[src/rtl/phase_sequencer.sv]
// rtl/phase_sequencer.sv - one-hot multi-phase enable sequencer for the accumulator datapath
module phase_sequencer #(
    parameter int NUM_PHASES = 2,
    parameter int LOOP_WIDTH = 8
) (
    input  logic                  CLKb,
    input  logic                  RST,
    input  logic                  start,
    input  logic                  abort,
    input  logic [LOOP_WIDTH-1:0] loop_count,
    input  logic                  step_mode,
    input  logic                  step,
    output logic [NUM_PHASES-1:0] phase_en,
    output logic                  enA,
    output logic                  enALU,
    output logic                  enC,
    output logic [2:0]            phase,
    output logic [LOOP_WIDTH-1:0] iter_count,
    output logic                  busy,
    output logic                  done
);

    typedef enum logic [1:0] {
        S_IDLE,
        S_RUN,
        S_HOLD,
        S_DONE
    } state_t;

    localparam logic [2:0] LAST_PHASE = 3'(NUM_PHASES - 1);

    state_t                state_q, state_d;
    logic [2:0]            phase_q, phase_d;
    logic [LOOP_WIDTH-1:0] iter_q, iter_d;
    logic [LOOP_WIDTH-1:0] lc_q, lc_d;
    logic [LOOP_WIDTH-1:0] iter_inc;
    logic                  pass_end;

    // All state moves on the falling edge; reset clears everything at once.
    always_ff @(negedge CLKb or posedge RST) begin
        if (RST) begin
            state_q <= S_IDLE;
            phase_q <= '0;
            iter_q  <= '0;
            lc_q    <= '0;
        end else begin
            state_q <= state_d;
            phase_q <= phase_d;
            iter_q  <= iter_d;
            lc_q    <= lc_d;
        end
    end

    always_comb begin
        state_d  = state_q;
        phase_d  = phase_q;
        iter_d   = iter_q;
        lc_d     = lc_q;
        pass_end = (phase_q == LAST_PHASE);
        iter_inc = iter_q + LOOP_WIDTH'(1);

        if (abort) begin
            // iter_count is kept so software can see how far an aborted run got.
            state_d = S_IDLE;
            phase_d = '0;
        end else begin
            case (state_q)
                S_IDLE: begin
                    if (start) begin
                        lc_d    = loop_count;
                        phase_d = '0;
                        iter_d  = '0;
                        state_d = S_RUN;
                    end
                end
                S_RUN: begin
                    if (pass_end) begin
                        phase_d = '0;
                        iter_d  = iter_inc;
                    end else begin
                        phase_d = phase_q + 3'd1;
                    end
                    if (pass_end && (lc_q != '0) && (iter_inc == lc_q)) begin
                        state_d = S_DONE;
                    end else if (step_mode) begin
                        state_d = S_HOLD;
                    end else begin
                        state_d = S_RUN;
                    end
                end
                S_HOLD: begin
                    if (step || !step_mode) begin
                        state_d = S_RUN;
                    end
                end
                S_DONE: begin
                    state_d = S_IDLE;
                end
                default: begin
                    state_d = S_IDLE;
                end
            endcase
        end
    end

    always_comb begin
        phase_en = '0;
        if (state_q == S_RUN) begin
            for (int i = 0; i < NUM_PHASES; i++) begin
                phase_en[i] = (phase_q == 3'(i));
            end
        end
    end

    assign enA        = phase_en[0];
    assign enALU      = phase_en[0];
    assign enC        = phase_en[NUM_PHASES-1];
    assign phase      = phase_q;
    assign iter_count = iter_q;
    assign busy       = (state_q == S_RUN) || (state_q == S_HOLD);
    assign done       = (state_q == S_DONE);

endmodule
[config.mk]
export PLATFORM = ihp-sg13g2
export DESIGN_NAME = phase_sequencer
export DESIGN_NICKNAME = d
export VERILOG_FILES = /design/src/rtl/phase_sequencer.sv
export SDC_FILE = /design/constraint.sdc
export NUM_CORES = 1
export LEC_CHECK = 0
export ABC_AREA = 1
export BUFFER_PORTS_ARGS = -buffer_cell sg13g2_buf_2
export CORE_AREA = 18 18 87 90
export DETAILED_ROUTE_END_ITERATION = 10
export DIE_AREA = 0 0 105 108
export GPL_ROUTABILITY_DRIVEN = 0
export GPL_TIMING_DRIVEN = 0
export HOLD_SLACK_MARGIN = 0.06
export PLACE_DENSITY = 0.84
export SKIP_LAST_GASP = 1
export SYNTH_ARGS = -nofsm -noshare
export SYNTH_HDL_FRONTEND = slang
export SYNTH_SLANG_ARGS = --single-unit
[constraint.sdc]
create_clock -name CLKb -period 1.1 [get_ports CLKb]
set_input_delay 0.165 -clock CLKb [delete_from_list [all_inputs] [get_ports CLKb]]
set_output_delay 0.165 -clock CLKb [all_outputs]
set_load 0.01 [all_outputs]
# Word-level counts from Yosys, hierarchy flattened

Index checks and enable logic that the tools add are counted.

Word-level logic and storage cells: 44
ROM bits: 0
Memories: 0
RAM bits: 0
Bits in latches: 0
Input bits: 14
Bits in registers: 21
Output and inout bits: 18

Order comparisons: 0
Bitwise gates (word level): 1
Equal/unequal tests: 9
$mul: 0
$add $sub $neg: 2
Multiplexer cells: 14
Reductions and logical operators: 14
Div/mod/pow operators: 0
Shifts and indexed selects: 0

Operators by type and width:

| cell                | count |
|---|---|
| $mux 8              | 2 |
| $pmux 8 s2          | 1 |
| $mux 2              | 6 |
| $mux 3              | 3 |
| $add 8x1->8 const B | 1 |
| $eq 8x8->1          | 1 |
| $pmux 2 s4          | 1 |
| $reduce_bool 8->1   | 1 |
| $ne 3x3->1 const B  | 2 |
| $pmux 3 s2          | 1 |
| $eq 2x2->1 const B  | 2 |
| $ne 2x2->1 const B  | 2 |
| $reduce_and 2->1    | 2 |
| $reduce_and 4->1    | 1 |
| $add 3x1->3 const B | 1 |
| $eq 3x1->1 const B  | 1 |
| $logic_not 3->1     | 1 |
| $reduce_and 3->1    | 1 |
| $reduce_bool 3->1   | 1 |
| $eq 2x1->1 const B  | 1 |
| $logic_and 1x1->1   | 2 |
| $logic_not 2->1     | 1 |
| $logic_or 1x1->1    | 2 |
| $reduce_bool 2->1   | 1 |
| 2 further kinds     | 2 |

# Depth between registers and ports, before layout

Gate-level depths: netlist of run 1.

Word-level depth: 6
Mapped depth: 13
Gate-level depth less buffers: 13

==> flow_metrics.tcl, run 1 <==
set metrics [dict create \
    synth-seq-cells 21 \
    seq_area_um2 1052 \
    critical_path_arrival_ns 1.44 \
    drt-wirelength-per-cell_um 20.08 \
    final_hold_viol_count 0 \
    drc 0 \
    start_util_pct 47.05 \
    drv_fanout 0 \
    p_leak_nw 103.0 \
    skew_ns 0.02194 \
    n_antenna_cell 0 \
    vdd_drop_max_mv 7.252 \
    cts.clk_slew.worst_paths_ns 0.03 \
    root_buffer "buf_2" \
    cp-start-kind "flop" \
    power_frac_seq_pct 57.4 \
    crit_path_end_kind "output port" \
    cts_tree "built" \
    switching_share_pct 25.32 \
    areaGrowthSynthToFinish_pct 59.12 \
    grt_use_total_pct 6.792 \
    numClockSinks 21 \
    drive_gt1_share_pct 38.40 \
    slew_headroom_pct 91.66 \
    n_tap_cell 0 \
    hpwl_um 3181 \
    fin_cells 263 \
    worstMarginPinSlew_ns 0.2090 \
    synthCells 156 \
    core_um2 4670 \
    grt_start_max_net_pins 9 \
    slew_violations 0 \
    clk_latency_ns 0.24 \
    pwr-share-clk_pct 21.2 \
    dp_cells 192 \
    ys_types 20 \
    dieHeight_um 108 \
    post-place-ws_ns -0.5601 \
    dr.pass1.iters 4 \
    die_w_um 105 \
    io_pins 32 \
    synth_area_per_cell_um2 14.08 \
    grt_pass1_wl_um 8388 \
    comb_power_share_pct 21.4 \
    powerDensity_nw_per_um2 601.7 \
    multiInputGateArea_um2 1072 \
    cts-htree-levels 2 \
    ant_nets 0 \
    status "finished with violations" \
    die-area_um2 11340 \
    final_common_cell "inv_1" \
    seq_area_frac_synth_pct 46.82 \
    violations "negative setup slack" \
    rows 18 \
    yosys_warnings 1 \
    port-buffer-count 31 \
    cap_violations 0 \
    grt-ovfl-total 0 \
    synth_nets 170 \
    r2r.worst_path.cells 11 \
    final_cell_mix "40 x inv_1, 33 x buf_1, 33 x buf_2, 22 x nand2_1, 20 x buf_8" \
    finalSetupViolations 36 \
    crit_chain "inv_4 -> nand3_1 -> nor2_2 -> buf_2 -> buf_8" \
    antenna_found_initial 0 \
    final_nets 276 \
    synth_area_um2 2197 \
    cpPeakStageDelay_ns 0.20 \
    routed_wl_um 5280 \
    drt-initial-drc-count 62 \
    crit_slowest_cell "dfrbpq_2" \
    vias 1349 \
    viasPerCell 5.129 \
    grt_pass1_vias 1310 \
    clockBufferDepth 2 \
    hold_depth 2 \
    postLayoutSetupSlackWorst_ns -0.5036 \
    cts_made_buffers 5 \
    fillers 225 \
    crit_required_ns 0.94 \
    p_int_mw 1.571 \
    worst-path-max-fanout 3 \
    hp-class "flop to flop" \
    ys_dominant_reg_cell "dfrbpq_1" \
    rsz0062_at_grt "true" \
    crit_type "flop to output port" \
    switchingPower_mw 0.5327 \
]
## critical path, delay by kind of cell (launching register included)
family / cells / cell delay (ns)
AND/OR/NAND/NOR: 2 / 0.26
flip-flops: 1 / 0.20
buffers and inverters: 3 / 0.20
## per-layer routing
metal | track usage [%] | wire length [um] | share of wire [%] | vias up
Metal1 | - | - | - | 729
Metal2 | 18.26 | 2955 | 56 | 578
Metal3 | 9.562 | 2072 | 39 | 42
Metal4 | 0.2878 | 252 | 4.8 | 0
Metal5 | 0 | 0 | 0 | -
## layout make-up
cell class / instances / share of cell area, %
clock buffer: 5 / 1.297
timing repair buffer: 80 / 28.65
buffer: 3 / 0.6746
clock inverter: 24 / 3.736
sequential: 21 / 30.10
inverter: 24 / 4.878
multi-input combinational: 106 / 30.67
## registers in the layout, summed over array words and instances, names as in the netlist
signal      cells
iter_count      8
lc_q            8
phase           3
state_q         2
## timing repair
action                                  in CTS  in global routing
pin swaps                                    4                 13
hold buffers                                 0                  0
setup buffers                               37                 17
gates resized for setup                     50                 16
endpoints found under the setup margin      52                 37
## path summary, 6_finish.rpt
kind	end	startpoint	slack, ns
max	phase_en[1]	phase[1]	-0.50
max reg2reg	state_q[0]	iter_count[1]	-0.23
min in group asynchronous	iter_count[7]	RST	0.84
min reg2reg	lc_q[3]	lc_q[3]	0.33
max in group asynchronous	iter_count[4]	RST	0.04
min	lc_q[3]	lc_q[3]	0.33
## power groups by stage
stage	clock (mW)	combinational [mW]	sequential, mW
floorplan	0.0852	0.186	1.21
global placement	0.0852	0.263	1.22
detailed placement	0.0852	0.276	1.22
CTS	0.439	0.387	1.21
global route	0.523	0.488	1.21
finish	0.445	0.451	1.21
## stage by stage
step / hold WS (ns) / utilization [%] / TNS [ns] / total power [mW] / instance area, um2
after floorplan: 0.2895 / - / -3.934 / 1.480 / 2259
after global placement: 0.3070 / 54.39 / -10.67 / 1.565 / 2540
after detailed placement: 0.3084 / 55.17 / -14.26 / 1.579 / 2576
after CTS: 0.3171 / 71.99 / -6.124 / 2.033 / 3362
after global routing: 0.3523 / 74.86 / -7.686 / 2.225 / 3496
final: 0.3258 / 74.86 / -6.125 / 2.104 / 3496
## cell usage after synthesis (all sizes together), types with 3 or more instances
| master | number | area share (%) |
|---|---|---|
| nand2 | 36 | 13 |
| inv | 25 | 6.7 |
| dfrbpq | 21 | 47 |
| nor2 | 13 | 4.3 |
| nand3 | 12 | 5.0 |
| o21ai | 12 | 5.0 |
| xnor2 | 7 | 4.6 |
| a21oi | 6 | 2.5 |
| nand4 | 5 | 2.5 |
| buf | 4 | 1.3 |
| mux2 | 4 | 3.3 |
| nand2b | 3 | 1.2 |
| nand3b | 3 | 1.7 |
| nor3 | 3 | 1.6 |
## cells by family after synthesis
| logic type | share of synthesized area [%] |
|---|---|
| simple gates | 29.23 |
| buf+inv | 8.010 |
| flops | 46.82 |
| compound gates | 8.010 |
| xor+xnor | 4.624 |
| mux | 3.303 |
Power figures use the tool's default switching activity.
==> inputs of run 2 (changes only) <==
Settings changed: SKIP_LAST_GASP 1 to unset.
==> flow_metrics.tcl, run 2 (synthesized netlist as in run 1, its figures left out) <==
set metrics [dict create \
    status "finished with violations" \
    violations "negative setup slack" \
    vdd_drop_max_mv 7.252 \
    core_um2 4670 \
    ant_nets 0 \
    finalSetupViolations 36 \
    drt-wirelength-per-cell_um 20.08 \
    final_nets 276 \
    numClockSinks 21 \
    worstMarginPinSlew_ns 0.2090 \
    fillers 224 \
    tns_ns -6.121 \
    worstPathBufferInverterCount 3 \
    drive_gt1_share_pct 38.78 \
    wl_metal3_um 2072 \
    drc 0 \
    cp-startpoint "phase[1]" \
    grt_use_total_pct 6.783 \
    grt_pass1_wl_um 8380 \
    grt-ovfl-total 0 \
    slew_violations 0 \
    skew_ns 0.02194 \
    crit_type "flop to output port" \
    slew_headroom_pct 91.66 \
    ctsHoldBuffers 0 \
    drt-initial-drc-count 62 \
    metal2_length_um 2956 \
    io_pins 32 \
    final_common_cell "inv_1" \
    cp-start-kind "flop" \
    vias 1349 \
    cts_tree "built" \
    hp-class "flop to flop" \
    r2r_start "iter_count[1]" \
    worst-path-max-fanout 3 \
    crit_family "simple AND/OR/NAND/NOR gates" \
    multiInputGateArea_um2 1072 \
    crit_path_end_kind "output port" \
    port-buffer-count 31 \
    crit_end "phase_en[1]" \
    critical_path_arrival_ns 1.44 \
    dieHeight_um 108 \
    seq_area_um2 1052 \
    die-area_um2 11340 \
    n_antenna_cell 0 \
    final_cell_mix "39 x inv_1, 33 x buf_1, 33 x buf_2, 22 x nand2_1, 20 x buf_8" \
    r2r_end "state_q[0]" \
    cpPeakStageDelay_ns 0.20 \
    routed_wl_um 5280 \
    cts.clk_slew.worst_paths_ns 0.03 \
    fin_cells 263 \
    r2r.worst_path.cells 11 \
    start_util_pct 47.05 \
    final_hold_viol_count 0 \
    p_leak_nw 103.1 \
    root_buffer "buf_2" \
    postLayoutSetupSlackWorst_ns -0.5036 \
    dr.pass1.iters 4 \
    crit_slowest_cell "dfrbpq_2" \
    dp_cells 192 \
    clk_latency_ns 0.24 \
    powerDensity_nw_per_um2 601.4 \
    areaGrowthSynthToFinish_pct 59.21 \
    post-place-ws_ns -0.5601 \
    r2r_slack_ns -0.23 \
    crit_chain "inv_4 -> nand3_1 -> nor2_2 -> buf_2 -> buf_8" \
    crit_cells 5 \
    grt_pass1_vias 1312 \
    crit_required_ns 0.94 \
    cts_made_buffers 5 \
    cts-htree-levels 2 \
    hpwl_um 3181 \
    grt_start_max_net_pins 9 \
    clockBufferDepth 2 \
    drv_fanout 0 \
    n_tap_cell 0 \
    rows 18 \
    die_w_um 105 \
    viasPerCell 5.129 \
    total_power_mw 2.104 \
    antenna_found_initial 0 \
    dr_wl_metal4_um 252 \
    cap_violations 0 \
    rsz0062_at_grt "true" \
]
==> run 2: area by class of cell <==
cell class	instances	share of cell area [%]
inverters	24	4.927
multi-input cells	106	30.65
plain buffers	3	0.6743
flip-flops and latches	21	30.08
clock inverters	24	3.734
clock buffers	5	1.297
repair buffers	80	28.63
==> run 2: worst min path at each step <==
stage             from  endpoint  slack [ns]  cells after the start
2_1_floorplan  lc_q[4]   lc_q[4]        0.29                      2
3_3_place_gp   lc_q[4]   lc_q[4]        0.31                      2
3_5_place_dp   lc_q[4]   lc_q[4]        0.31                      2
4_1_cts        lc_q[4]   lc_q[4]        0.32                      2
5_1_grt        lc_q[3]   lc_q[3]        0.35                      2
6_report       lc_q[3]   lc_q[3]        0.33                      2
==> run 2: power by group <==
group	internal [mW]	switching [mW]	total, mW
Clock	0.158	0.287	0.445
Combinational	0.260	0.192	0.451
Sequential	1.15	0.0544	1.21
==> run 2: repair_timing <==
item                                    in CTS  in global routing
endpoints found under the hold margin        0                  0
endpoints found under the setup margin      52                 37
resized for setup                           50                 17
setup buffers                               37                 17
pin swaps                                    4                 13
==> run 2: worst register-to-register path: stages (launching register included) <==
cell and delay (ns):
dfrbpq_2 0.22, nand2_2 0.08, nor3_2 0.16, nand3_1 0.17
nand2_1 0.08, nand2_2 0.07, nand2_1 0.04, nand2_1 0.05
nor2_1 0.05, nand3_1 0.11, buf_1 0.10, a21oi_1 0.06
==> run 2: per-stage QoR <==
step	utilization, %	instance area, um2	hold WS [ns]
global route	74.90	3498	0.3523
finish	74.90	3498	0.3258
global placement	54.39	2540	0.3070
detailed placement	55.17	2576	0.3084
floorplan	-	2259	0.2895
CTS	71.99	3362	0.3171
==> run 2: layer usage <==
layer,GRT usage [%],share of wire [%],up-vias
Metal3,9.595,39,42
Metal1,-,-,729
Metal5,0,0,-
Metal4,0.2878,4.8,0
Metal2,18.17,56,578
==> inputs of run 3 (changes only) <==
Settings changed: ABC_AREA 1 to unset, CORE_AREA 18 18 87 90 to 18 18 88 91, DIE_AREA 0 0 105 108 to 0 0 106 109.
==> flow_metrics.tcl, run 3 <==
set metrics [dict create \
    synth_nets 156 \
    clockBufferDepth 2 \
    hpwl_um 3766 \
    ys_types 27 \
    cts_tree "built" \
    grt_pass1_wl_um 8992 \
    grt_use_total_pct 7.056 \
    viasPerCell 5.721 \
    power_frac_seq_pct 58.0 \
    drt-wirelength-per-cell_um 23.89 \
    dieHeight_um 109 \
    total_power_mw 2.041 \
    cpPeakStageDelay_ns 0.17 \
    yosys.cell_count.top_type "dfrbpq_1" \
    fillers 246 \
    start_util_pct 46.03 \
    finalSetupViolations 38 \
    crit_slowest_cell "dfrbpq_1" \
    pwr-share-clk_pct 25.5 \
    final_hold_viol_count 0 \
    switching_share_pct 23.23 \
    die_w_um 106 \
    hp-class "flop to flop" \
    p_leak_nw 121.4 \
    yosys_warnings 1 \
    final_cell_mix "34 x buf_2, 32 x buf_1, 27 x inv_1, 16 x buf_8, 14 x o21ai_1" \
    core_um2 4999 \
    ctsHoldBuffers 0 \
    postLayoutSetupSlackWorst_ns -0.4938 \
    violations "negative setup slack" \
    clk_latency_ns 0.20 \
    crit_type "flop to output port" \
    critical_path_arrival_ns 1.43 \
    seq_area_frac_synth_pct 44.72 \
    synthTopCellsByArea "dfrbpq_1 45%, mux2_1 7.1%, o21ai_1 5.5%, nand2_1 3.5%, nand2b_1 3.2%" \
    status "finished with violations" \
    skew_ns 0.01071 \
    io_pins 32 \
    comb_power_share_pct 16.5 \
    switchingPower_mw 0.4741 \
    antenna_found_initial 0 \
    synth-seq-cells 21 \
    yosys.area.top_type_share_pct 44.72 \
    n_tap_cell 0 \
    slew_violations 0 \
    die-area_um2 11550 \
    root_buffer "buf_4" \
    rsz0062_at_grt "true" \
    p_int_mw 1.566 \
    grt_pass1_vias 1356 \
    synth_area_per_cell_um2 16.20 \
    port-buffer-count 31 \
    n_antenna_cell 0 \
    synth_area_um2 2301 \
    final_nets 260 \
    drv_fanout 0 \
    drt-initial-drc-count 83 \
    vdd_drop_max_mv 6.128 \
    synthCells 142 \
    cts-htree-levels 2 \
    timing.hold.ws_ns 0.3377 \
    yosys.area.top_type "dfrbpq_1" \
    yosys-top-cells-count "21 x dfrbpq_1, 14 x o21ai_1, 11 x nand2_1" \
    ant_nets 0 \
    rows 19 \
    grt_start_max_net_pins 9 \
    r2r_slack_ns -0.21 \
    cts.clk_slew.worst_paths_ns 0.03 \
    worst-path-max-fanout 4 \
    cp-start-kind "flop" \
    numClockSinks 21 \
    worstMarginPinSlew_ns 0.2404 \
    cap_violations 0 \
    slew_headroom_pct 90.41 \
    vias 1413 \
    dr.pass1.iters 4 \
    drc 0 \
    routed_wl_um 5901 \
    crit_required_ns 0.94 \
    final_common_cell "buf_2" \
    ys_dominant_reg_cell "dfrbpq_1" \
    crit_path_end_kind "output port" \
    crit_chain "buf_2 -> buf_8 -> nor4_2 -> buf_2 -> buf_8" \
    powerDensity_nw_per_um2 580.0 \
    drive_gt1_share_pct 33.60 \
    areaGrowthSynthToFinish_pct 52.92 \
    grt-ovfl-total 0 \
    cts_made_buffers 5 \
]
[run 3: cell type report]
| class | instances | area [um2] | area share [%] |
|---|---|---|---|
| timing repair buffer | 79 | 963.4 | 27.39 |
| clock inverter | 24 | 130.6 | 3.713 |
| clock buffer | 5 | 72.58 | 2.063 |
| inverter | 5 | 34.47 | 0.9799 |
| multi-input combinational | 106 | 1194 | 33.94 |
| buffer | 7 | 74.39 | 2.114 |
| sequential | 21 | 1049 | 29.81 |
[run 3: worst max-delay path: cells and delay by family, from the launching register on]
| kind | cells | cell delay, ns |
|---|---|---|
| simple gates | 1 | 0.16 |
| flops | 1 | 0.17 |
| buf+inv | 4 | 0.36 |
[run 3: kinds of logic after synthesis]
family          after synthesis  share of synthesized area, %
simple gates                 60                         24.13
compound gates               28                         12.61
flops                        21                         44.72
buf+inv                      15                         5.758
xor+xnor                      9                         5.679
mux                           9                         7.098
[run 3: through the flow]
stage / area [um2] / setup slack, ns / instances / util, % / TNS [ns]
floorplan: 2341 / -0.3038 / 142 / - / -5.711
global placement: 2622 / -0.5286 / 173 / 52.45 / -12.53
detailed placement: 2680 / -0.6829 / 181 / 53.61 / -18.50
CTS: 3455 / -0.4958 / 237 / 69.11 / -6.437
global route: 3518 / -0.5746 / 247 / 70.38 / -8.320
finish: 3518 / -0.4938 / 247 / 70.38 / -6.767
[run 3: repair_timing]
| item | in CTS | in global routing |
|---|---|---|
| endpoints found under the setup margin | 52 | 36 |
| setup buffers | 30 | 12 |
| pin swaps | 14 | 11 |
| endpoints found under the hold margin | 0 | 0 |
| gates resized for setup | 44 | 10 |
[run 3: path summary, 6_finish.rpt]
| path | from | endpoint | cells past startpoint |
|---|---|---|---|
| min in group asynchronous | RST | phase[0] | 2 |
| setup / recovery | phase[2] | phase_en[0] | 5 |
| hold reg to reg | lc_q[2] | lc_q[2] | 1 |
| max in group asynchronous | RST | iter_count[3] | 3 |
| setup reg to reg | iter_count[0] | state_q[1] | 7 |
| hold / removal | lc_q[2] | lc_q[2] | 1 |
[run 3: routing by layer]
metal | vias up | wire length [um] | global-route usage, %
Metal1 | 725 | - | -
Metal2 | 647 | 3505 | 20.20
Metal3 | 41 | 2195 | 8.969
Metal4 | 0 | 200 | 0.2846
Metal5 | - | 0 | 0
[run 3: power groups by stage]
stage          Clock, mW  Sequential [mW]  Combinational, mW
3_3_place_gp      0.0853             1.19              0.229
3_5_place_dp      0.0853             1.19              0.252
6_report           0.520             1.18              0.338
2_1_floorplan     0.0853             1.18              0.174
4_1_cts            0.518             1.19              0.334
5_1_grt            0.600             1.19              0.364
